===== src/rtl/mult4_sched_if.sv =====
// mult4_sched_if: operand requests from two sources plus the result port
// toward the downstream consumer.
//
// Handshakes:
//   requests - reqN stays high with stable aN/bN until gntN pulses for one
//              cycle; the requester drops reqN at the edge that ends that
//              cycle.
//   result   - res/res_id are valid while res_valid is high; the transfer
//              happens on a rising edge where res_valid and res_ready are
//              both high. res/res_id are held while res_ready is low.
interface mult4_sched_if;
  logic       req0;
  logic [3:0] a0;
  logic [3:0] b0;
  logic       gnt0;
  logic       req1;
  logic [3:0] a1;
  logic [3:0] b1;
  logic       gnt1;
  logic       res_valid;
  logic       res_ready;
  logic [7:0] res;
  logic       res_id;
  logic       busy;

  // Requesters and consumer side
  modport master (
    output req0, a0, b0, req1, a1, b1, res_ready,
    input  gnt0, gnt1, res_valid, res, res_id, busy
  );

  // Scheduler side
  modport slave (
    input  req0, a0, b0, req1, a1, b1, res_ready,
    output gnt0, gnt1, res_valid, res, res_id, busy
  );
endinterface


===== src/rtl/mult4_sched.sv =====
// mult4_sched: round-robin front-end that shares one combinational 4x4
// multiplier (mult4) between two requesters and returns the product with
// the winner's ID through a valid/ready result port.
// Optional macro MULT4_SCHED_PIPE_EN adds a register stage on the mult4
// output and a CALC2 state (one extra cycle of latency).

// Combinational 4x4 unsigned multiplier with bit-level ports.
module mult4 (
  input  logic x0, x1, x2, x3,
  input  logic y0, y1, y2, y3,
  output logic z0, z1, z2, z3, z4, z5, z6, z7
);
  logic [7:0] p;
  assign p = {4'b0000, x3, x2, x1, x0} * {4'b0000, y3, y2, y1, y0};
  assign {z7, z6, z5, z4, z3, z2, z1, z0} = p;
endmodule

module mult4_sched (
  input  logic               clk,
  input  logic               rst_n,
  mult4_sched_if.slave       bus,
  output logic [1:0]         dbg_state
);
  typedef enum logic [1:0] {
    IDLE  = 2'd0,
    CALC  = 2'd1,
    CALC2 = 2'd2,
    DONE  = 2'd3
  } state_t;

  state_t     state;
  logic [3:0] op_a;
  logic [3:0] op_b;
  logic       cur_id;
  logic       last_id;
  logic [7:0] res_q;
  logic       res_id_q;
  logic       res_valid_q;
  logic       gnt0_q;
  logic       gnt1_q;
  logic       busy_q;
  logic [7:0] z;
  logic       win_any;
  logic       win_id;
`ifdef MULT4_SCHED_PIPE_EN
  logic [7:0] z_q;
`endif

  mult4 u_mult4 (
    .x0(op_a[0]), .x1(op_a[1]), .x2(op_a[2]), .x3(op_a[3]),
    .y0(op_b[0]), .y1(op_b[1]), .y2(op_b[2]), .y3(op_b[3]),
    .z0(z[0]), .z1(z[1]), .z2(z[2]), .z3(z[3]),
    .z4(z[4]), .z5(z[5]), .z6(z[6]), .z7(z[7])
  );

  // Round-robin pick: a lone request wins; on a tie the requester not
  // served last time wins.
  always_comb begin
    win_any = bus.req0 | bus.req1;
    if (bus.req0 && bus.req1) win_id = ~last_id;
    else                      win_id = bus.req1;
  end

  // Scheduler FSM with registered grant, result and busy outputs.
  always_ff @(posedge clk or negedge rst_n) begin
    if (!rst_n) begin
      state       <= IDLE;
      op_a        <= 4'd0;
      op_b        <= 4'd0;
      cur_id      <= 1'b0;
      last_id     <= 1'b1;
      res_q       <= 8'd0;
      res_id_q    <= 1'b0;
      res_valid_q <= 1'b0;
      gnt0_q      <= 1'b0;
      gnt1_q      <= 1'b0;
      busy_q      <= 1'b0;
`ifdef MULT4_SCHED_PIPE_EN
      z_q         <= 8'd0;
`endif
    end else begin
      gnt0_q <= 1'b0;
      gnt1_q <= 1'b0;
      case (state)
        IDLE: begin
          if (win_any) begin
            op_a    <= win_id ? bus.a1 : bus.a0;
            op_b    <= win_id ? bus.b1 : bus.b0;
            cur_id  <= win_id;
            last_id <= win_id;
            gnt0_q  <= ~win_id;
            gnt1_q  <= win_id;
            busy_q  <= 1'b1;
            state   <= CALC;
          end
        end
        CALC: begin
`ifdef MULT4_SCHED_PIPE_EN
          z_q   <= z;
          state <= CALC2;
`else
          res_q       <= z;
          res_id_q    <= cur_id;
          res_valid_q <= 1'b1;
          state       <= DONE;
`endif
        end
        CALC2: begin
`ifdef MULT4_SCHED_PIPE_EN
          res_q       <= z_q;
          res_id_q    <= cur_id;
          res_valid_q <= 1'b1;
          state       <= DONE;
`else
          busy_q <= 1'b0;
          state  <= IDLE;
`endif
        end
        DONE: begin
          // Stall holds res/res_id/res_valid; no grant is issued from here.
          if (bus.res_ready) begin
            res_valid_q <= 1'b0;
            busy_q      <= 1'b0;
            state       <= IDLE;
          end
        end
        default: state <= IDLE;
      endcase
    end
  end

  assign bus.gnt0      = gnt0_q;
  assign bus.gnt1      = gnt1_q;
  assign bus.res       = res_q;
  assign bus.res_id    = res_id_q;
  assign bus.res_valid = res_valid_q;
  assign bus.busy      = busy_q;
  assign dbg_state     = state;
endmodule


===== src/flat_wrapper.sv =====
// flat-port wrapper written by rule: the top's interface ports become plain ports
module mult4_sched_flat 
  (clk, rst_n, dbg_state, bus_req0, bus_a0, bus_b0, bus_req1, bus_a1, bus_b1, bus_res_ready, bus_gnt0, bus_gnt1, bus_res_valid, bus_res, bus_res_id, bus_busy);
  mult4_sched_if bus_i ();
  input  logic clk;
  input  logic rst_n;
  output logic [1:0] dbg_state;
  input wire logic [$bits(bus_i.req0)-1:0] bus_req0;
  input wire logic [$bits(bus_i.a0)-1:0] bus_a0;
  input wire logic [$bits(bus_i.b0)-1:0] bus_b0;
  input wire logic [$bits(bus_i.req1)-1:0] bus_req1;
  input wire logic [$bits(bus_i.a1)-1:0] bus_a1;
  input wire logic [$bits(bus_i.b1)-1:0] bus_b1;
  input wire logic [$bits(bus_i.res_ready)-1:0] bus_res_ready;
  output wire logic [$bits(bus_i.gnt0)-1:0] bus_gnt0;
  output wire logic [$bits(bus_i.gnt1)-1:0] bus_gnt1;
  output wire logic [$bits(bus_i.res_valid)-1:0] bus_res_valid;
  output wire logic [$bits(bus_i.res)-1:0] bus_res;
  output wire logic [$bits(bus_i.res_id)-1:0] bus_res_id;
  output wire logic [$bits(bus_i.busy)-1:0] bus_busy;
  assign bus_i.req0 = bus_req0;
  assign bus_i.a0 = bus_a0;
  assign bus_i.b0 = bus_b0;
  assign bus_i.req1 = bus_req1;
  assign bus_i.a1 = bus_a1;
  assign bus_i.b1 = bus_b1;
  assign bus_i.res_ready = bus_res_ready;
  assign bus_gnt0 = bus_i.gnt0;
  assign bus_gnt1 = bus_i.gnt1;
  assign bus_res_valid = bus_i.res_valid;
  assign bus_res = bus_i.res;
  assign bus_res_id = bus_i.res_id;
  assign bus_busy = bus_i.busy;
  mult4_sched u_core (.clk(clk), .rst_n(rst_n), .bus(bus_i), .dbg_state(dbg_state));
endmodule

===== config.mk =====
export PLATFORM = asap7
export DESIGN_NAME = mult4_sched_flat
export DESIGN_NICKNAME = d
export VERILOG_FILES = /design/src/rtl/mult4_sched_if.sv /design/src/rtl/mult4_sched.sv /design/src/flat_wrapper.sv
export SDC_FILE = /design/constraint.sdc
export NUM_CORES = 1
export LEC_CHECK = 0
export BUFFER_PORTS_ARGS = -buffer_cell BUFx2_ASAP7_75t_R
export CORE_MARGIN = 1
export CORE_UTILIZATION = 45
export CORNER = BC
export CTS_CLUSTER_SIZE = 16
export DETAILED_ROUTE_END_ITERATION = 6
export PLACE_DENSITY = 0.71
export SLEW_MARGIN = 20
export SYNTH_ARGS = -nofsm -noshare
export SYNTH_HDL_FRONTEND = slang
export SYNTH_SLANG_ARGS = --single-unit

===== constraint.sdc =====
# times in ps, capacitances in fF
create_clock -name clk -period 390 [get_ports clk]
set_input_delay 58.5 -clock clk [delete_from_list [all_inputs] [get_ports clk]]
set_output_delay 58.5 -clock clk [all_outputs]
set_load 10 [all_outputs]

==> flow_summary.yaml, run 1 <==
sta:
  fmax_mhz: 3060
  maxSlewViolCount: 0
  tightest_slew_ps: 82.6
  rsz0062_at_grt: "no"
  setup_tns_ps: 0
  skew_ps: 3.87
  finalCritPeriodShare_pct: 83.8
  fin_ws_ps: 63.3
  final_hold_viol_count: 0
  finalSetupViolCount: 0
  period_minus_slack_ps: 327
  slew_headroom_pct: 74.2
placed_design:
  place_congestion: 0.528
  dp_hpwl_um: 329
  dp_slack_ps: 65.6
  io_buffer_count: 35
outcome:
  run_status: "finished, final reports clean"
global_routing:
  grt.busiest_layer: "M2"
  grt_pass1_wl_um: 683
  grt_usage_pct: 5.67
  grt_use_m2_pct: 12.5
  use_m3_pct: 11.2
  m4_usage_pct: 2.37
  grt_max_degree: 26
  overflow: 0
  grt_pass1_vias: 1614
hold_path:
  hold_path.class: "primary input to async pin"
route:
  wl_per_cell_um: 1.29
  wl_m4_um: 33
  drtAntennaViolNets: 0
  drc_errors: 0
  wl_m3_um: 188
  viasPerCell: 5.60
  drt_iter0_drc: 76
  routed_wl_um: 393
  wl_m2_um: 156
  drt-pass1-iter-count: 2
  via_count: 1707
critical_path:
  crit_chain: "OR2x4 > OR3x1 > INVx1 > FAx1 > INVx1 > FAx1 > INVx1 > MAJx2 > AO32x1 > XOR2x1 > OA21x2"
  cp_slowest_cell: "DFFASRHQNx1"
  start_kind: "flip-flop"
  cp_max_fo: 8
  max_stage_delay_ps: 68
  critPathKind: "flip-flop to flip-flop"
  cp.arrival_ps: 352
  worstSetupEndpointType: "flip-flop"
  cp.required_ps: 415
  cp_common_cell: "INVx1"
clock_network:
  clock_sinks: 25
  clk_latency_ps: 38
  root_buffer: "BUFx2"
  post-cts-setup-buffers: 0
  clk_pin_slew_worst_paths_ps: 34
  post_cts_resized: 0
  h-tree-depth: 1
  cts_buffers: 3
  clk_path_buf_depth: 2
  cts_tree: "done"
  holdBufCountCts: 0
yosys:
  syn_area_per_cell_um2: 0.131
  seq_area_frac_synth_pct: 36.6
  synthCells: 197
  ys.flop_type: "DFFASRHQNx1"
  netlist_area_um2: 25.9
  synth-async-reset-ratio_pct: 100
  yosys.area.top_type: "DFFASRHQNx1"
  synth_top_cell_area_share_pct: 36.6
  ys_ff_latch: 25
  synth.top_cells.by_count: "INVx1, DFFASRHQNx1, NAND2x1, AO21x1"
  synth.most_common_cell: "INVx1"
  synthDistinctLibCells: 36
  synthTopCellsByArea: "DFFASRHQNx1, INVx1, NAND2x1, AO21x1, AOI21x1"
  ys_warn_count: 1
finish:
  antenna_cells: 0
  area_growth_pct: 17.1
  utilization_pct: 55.4
  layout.nets: 276
  drive_gt1_share_pct: 34.3
job:
  cap_violations: 0
floorplan:
  die_y_um: 9.59
  fp-row-count: 27
  start_util_pct: 47.3
  die-area_um2: 91.9
  coreArea_um2: 54.7
  pin_count: 36
  fp.dieW_um: 9.59
layer usage:
| layer | share of wire [%] | vias up |
|---|---|---|
| M7 | 0 | - |
| M6 | 0 | 0 |
| M5 | 3.6 | 0 |
| M4 | 8.4 | 15 |
| M3 | 48 | 64 |
| M2 | 40 | 916 |
| M1 | - | 712 |
layout make-up:
class / count / area (um2)
Fill cell: 323 / 24.4
Clock inverter: 1 / 0.0875
Clock buffer: 3 / 0.219
Inverter: 34 / 1.49
Sequential cell: 25 / 9.48
Tie cell: 25 / 1.09
Tap cell: 54 / 1.57
Multi-Input combinational cell: 125 / 13.6
Timing Repair Buffer: 38 / 2.81
state kept, by name (all words and copies together) (netlist names):
| signal | flops |
|---|---|
| u_core.last_id | 1 |
| u_core.bus.res_id | 1 |
| u_core.bus.gnt0 | 1 |
| u_core.op_b | 4 |
| u_core.dbg_state | 2 |
| u_core.bus.gnt1 | 1 |
| u_core.bus.res_valid | 1 |
| u_core.bus.busy | 1 |
| u_core.cur_id | 1 |
| u_core.op_a | 4 |
| u_core.bus.res | 8 |
cell usage in the layout, fill, tap and decap left out, drive strengths merged:
master / n
AND2: 6
AO221: 1
BUF: 41
AOI211: 2
AOI21: 10
AND3: 2
AOI22: 1
NOR2: 11
AO21: 14
OR3: 9
TIEHI: 25
XNOR2: 6
OA211: 8
OAI22: 1
DFFASRHQN: 25
OAI21: 6
OR4: 2
INV: 35
OR2: 7
AO32: 1
AO22: 1
AND4: 2
OA22: 1
OA21: 11
FA: 3
MAJ: 2
NAND2: 15
XOR2: 3
logic make-up (layout without fill, tap and decap cells):
logic type / after synthesis / after routing / synth area share [%]
xor+xnor: 9 / 9 / 5.74
compound gates: 57 / 57 / 24.5
flops: 25 / 25 / 36.6
fa+ha+maj: 5 / 5 / 3.38
buf+inv: 46 / 76 / 10.8
other cells: 1 / 25 / 0.169
simple gates: 54 / 54 / 18.8
per-stage QoR:
stage          hold slack [ps]  area [um2]  instances
2_1_floorplan             32.7        26.9        221
3_3_place_gp              38.0        30.0        301
3_5_place_dp              38.3        30.0        301
4_1_cts                   26.0        30.3        305
5_1_grt                   23.6        30.3        305
6_report                  25.0        30.3        305
path summary, 6_finish.rpt:
kind	startpoint	end	slack, ps	cells past startpoint
setup / recovery	u_core.op_b[1]	u_core.bus.res[6]	63	11
hold / removal	rst_n	u_core.bus.res_id	25	1
setup reg to reg	u_core.op_b[1]	u_core.bus.res[6]	63	11
hold reg to reg	u_core.bus.res[0]	u_core.bus.res[0]	39	1
max in group asynchronous	rst_n	u_core.last_id	322	1
min in group clk	bus_res_ready	u_core.dbg_state[1]	26	2
worst max-delay path: cells and delay by family (launching register included):
family                     cells  cell delay [ps]
and+or+nand+nor                2               58
buffers and inverters          3               39
xor gates and xnor gates       1               10
adders and majority gates      3               97
DFF                            1               68
AOI/OAI and AO/OA              2               40
Power of run 1 is not shown: default switching activity piles up to over one toggle a cycle in this logic, so the estimate is an artifact.
==> run 2: changes to the inputs <==
- clock period: 390 -> 310 ps (I/O delays scaled with it)
==> flow_summary.yaml, run 2 (synthesis results as in run 1) <==
critical_path:
  critPathKind: "flip-flop to flip-flop"
  cp.arrival_ps: 322
  cp.required_ps: 335
  start_kind: "flip-flop"
  r2r_start: "u_core.op_a[1]"
  worstSetupEndpointType: "flip-flop"
  cp_max_fo: 4
  crit_path_start: "u_core.op_a[1]"
sta:
  tightest_slew_ps: 83.7
  period_minus_slack_ps: 297
  fmax_mhz: 3370
  rsz0062_at_grt: "no"
  maxSlewViolCount: 0
  slew_headroom_pct: 73.8
  fin_ws_ps: 12.9
  finalCritPeriodShare_pct: 95.8
  final_hold_viol_count: 0
  finalSetupViolCount: 0
  skew_ps: 4.39
floorplan:
  pin_count: 36
  fp.dieW_um: 9.59
  fp-row-count: 27
  die-area_um2: 91.9
  start_util_pct: 47.3
  coreArea_um2: 54.7
  die_y_um: 9.59
finish:
  n_fill_cell: 332
  final_common_cell: "BUFx2"
  layout_common_cells: "BUFx2, INVx1, DFFASRHQNx1, TIEHIx1, NAND2x1"
  drive_gt1_share_pct: 36.3
  area_growth_pct: 20.4
  layout.nets: 284
  utilization_pct: 57.0
  antenna_cells: 0
  final_area_um2: 31.2
  final_cells: 313
  largest_reg_flops: 8
job:
  cap_violations: 0
global_routing:
  grt_pass1_vias: 1746
  overflow: 0
  grt_max_degree: 26
  grt_pass1_wl_um: 730
  grt_usage_pct: 6.19
placed_design:
  io_buffer_count: 35
  dp_slack_ps: 2.29
  place_congestion: 0.535
  dp_cells: 308
  dp_hpwl_um: 357
  dpl_cell_area_um2: 30.6
clock_network:
  root_buffer: "BUFx2"
  clock_sinks: 25
  clk_pin_slew_worst_paths_ps: 33
  post_cts_resized: 0
  clk_path_buf_depth: 2
  cts_tree: "done"
  h-tree-depth: 1
  cts_buffers: 3
  clk_latency_ps: 38
route:
  drt-pass1-iter-count: 4
  viasPerCell: 5.52
  via_count: 1728
  wl_per_cell_um: 1.34
  routed_wl_um: 419
  drtAntennaViolNets: 0
  drc_errors: 0
  drt_iter0_drc: 57
hold_path:
  hold_path.class: "primary input to flip-flop"
  hp-start: "bus_res_ready"
outcome:
  run_status: "finished, final reports clean"
==> run 2: timing repair <==
action | 4_1_cts | 5_1_grt
endpoints found under the setup margin | 1 | 0
setup buffers | 1 | 0
hold buffers | 0 | 0
==> run 2: cell type report <==
cell class                 count  area, um2  area share (%)
timing repair buffer          46       3.51            11.3
tie                           25       1.09            3.51
sequential                    25       9.48            30.4
multi-input combinational    125       13.6            43.5
clock buffer                   4      0.452            1.45
tap                           54       1.57            5.05
inverter                      34       1.49            4.77
==> run 2: final timing paths <==
path / to / slack, ps / depth (start not counted)
max reg2reg: u_core.bus.res[6] / 13 / 11
min: u_core.dbg_state[1] / 14 / 2
min in group asynchronous: u_core.bus.res_valid / 15 / 1
min reg2reg: u_core.bus.res[0] / 39 / 1
max in group asynchronous: u_core.last_id / 256 / 1
max: u_core.bus.res[6] / 13 / 11
==> run 2: worst max-delay path, cell delays in order, from the launching register on <==
cell	delay, ps
DFFASRHQNx1	54
OR2x2	22
XNOR2x2	21
XNOR2x2	26
FAx1	27
INVx1	17
FAx1	31
NOR2x1	12
OR3x1	22
AO32x1	26
XOR2x1	9
OA21x2	16
==> run 2: metal layers <==
metal  GRT usage, %  vias up  wire length (um)
M7                0        -                 0
M6                0        0                 0
M5             1.76        0                13
M4             2.37       16                35
M3             13.2       69               211
M2             12.8      915               159
M1                -      728                 -
==> run 2: through the flow <==
step           hold WS (ps)  TNS [ps]
3_3_place_gp           38.0         0
6_report               13.9         0
5_1_grt                12.3         0
2_1_floorplan          20.7     -10.2
3_5_place_dp           38.6         0
4_1_cts                13.7         0
Power of run 2 is left out for the same reason.
==> run 3: changes to the inputs <==
- CTS_BUF_LIST: unset -> BUFx16f_ASAP7_75t_R
==> flow_summary.yaml, run 3 (synthesis results as in run 1) <==
outcome:
  run_status: "finished, final reports clean"
finish:
  final_common_cell: "BUFx2"
  area_growth_pct: 23.9
  drive_gt1_share_pct: 37.3
  layout.nets: 288
  antenna_cells: 0
  largest_reg_flops: 8
  n_fill_cell: 323
  layout_common_cells: "BUFx2, INVx1, DFFASRHQNx1, TIEHIx1"
job:
  cap_violations: 0
placed_design:
  io_buffer_count: 35
  place_congestion: 0.535
  dp_hpwl_um: 357
route:
  drc_errors: 0
  drtAntennaViolNets: 0
  drt-pass1-iter-count: 4
  wl_per_cell_um: 1.33
  drt_iter0_drc: 51
  viasPerCell: 5.49
  routed_wl_um: 423
  via_count: 1740
critical_path:
  r2r_start: "u_core.op_a[1]"
  path_delay_family: "adder cells"
  cp_max_fo: 4
  crit_chain: "OR2x2 > XNOR2x2 > XNOR2x2 > FAx1 > INVx1 > FAx1 > INVx1 > MAJx2 > AO32x1 > XOR2x1 > OA21x2"
  start_kind: "flip-flop"
  r2r_cells: 11
  cp.required_ps: 325
  max_stage_delay_ps: 49
  reg2reg_to: "u_core.bus.res[6]"
  rrSetupSlack_ps: 10
  critPathKind: "flip-flop to flip-flop"
  cp_num_buf_inv: 2
  worstSetupEndpointType: "flip-flop"
  cp.arrival_ps: 315
  cp_slowest_cell: "DFFASRHQNx1"
sta:
  tightest_slew_ps: 83.7
  period_minus_slack_ps: 300
  final_hold_viol_count: 0
  fmax_mhz: 3330
  slew_headroom_pct: 73.8
  finalSetupViolCount: 0
  maxSlewViolCount: 0
  finalCritPeriodShare_pct: 96.7
  skew_ps: 1.82
  hold-worst-slack_ps: 29.1
clock_network:
  holdBufCountCts: 0
  post_cts_resized: 0
  cts_tree: "done"
  cts_buffers: 3
  clk_latency_ps: 29
  clock_sinks: 25
  clk_path_buf_depth: 2
  h-tree-depth: 1
  clk_pin_slew_worst_paths_ps: 11
  post-cts-setup-buffers: 0
  root_buffer: "BUFx16f"
floorplan:
  start_util_pct: 47.3
  coreArea_um2: 54.7
  fp-row-count: 27
  pin_count: 36
  die_y_um: 9.59
  die-area_um2: 91.9
  fp.dieW_um: 9.59
global_routing:
  m4_usage_pct: 2.24
  grt.busiest_layer: "M3"
  overflow: 0
  grt_pass1_wl_um: 732
  grt_use_m2_pct: 12.8
  grt_usage_pct: 6.19
  grt_max_degree: 26
  use_m3_pct: 13.1
  grt_pass1_vias: 1736
hold_path:
  hold_path_end: "u_core.dbg_state[1]"
  hold_path.class: "primary input to flip-flop"
  hp-start: "bus_res_ready"
  hold_depth: 2
==> run 3: cell types whose count changed in the layout (fill, tap and decap cells not counted), sizes merged <==
cell,delta
BUF,+3
INV,+1
==> run 3: final cells by class <==
type / count / area (um2) / area share (%)
Inverter: 34 / 1.49 / 4.63
Clock inverter: 1 / 0.0583 / 0.182
Multi-Input combinational cell: 125 / 13.6 / 42.3
Sequential cell: 25 / 9.48 / 29.5
Tie cell: 25 / 1.09 / 3.41
Clock buffer: 3 / 0.962 / 3.00
Timing Repair Buffer: 50 / 3.86 / 12.0
Tap cell: 54 / 1.57 / 4.91
==> run 3: worst max path at each step <==
stage	cells after the start	endpoint	slack, ps	from
after floorplan	12	u_core.bus.res[6]	-10	u_core.op_b[2]
after global placement	11	u_core.bus.res[6]	7	u_core.op_b[1]
after detailed placement	11	u_core.bus.res[6]	2	u_core.op_b[1]
after CTS	11	u_core.bus.res[6]	0.05	u_core.op_a[1]
after global routing	11	u_core.bus.res[6]	-0.3	u_core.op_b[1]
final	11	u_core.bus.res[6]	10	u_core.op_a[1]
==> run 3: metrics by stage <==
| step | cell area (um2) | utilization [%] | instances | TNS (ps) | setup slack [ps] |
|---|---|---|---|---|---|
| 2_1_floorplan | 27.0 | - | 221 | -10.2 | -10.2 |
| 3_3_place_gp | 30.6 | 56.0 | 308 | 0 | 7.14 |
| 5_1_grt | 32.1 | 58.6 | 317 | -0.274 | -0.274 |
| 3_5_place_dp | 30.6 | 56.0 | 308 | 0 | 2.29 |
| 4_1_cts | 31.7 | 57.8 | 312 | 0 | 0.0545 |
| 6_report | 32.1 | 58.6 | 317 | 0 | 10.1 |
==> run 3: metal layers <==
layer	vias to the layer above	routed length, um
M1	736	-
M2	929	163
M3	60	215
M4	15	31
M5	0	13
M6	0	0
M7	-	0
Power of run 3 is left out for the same reason.
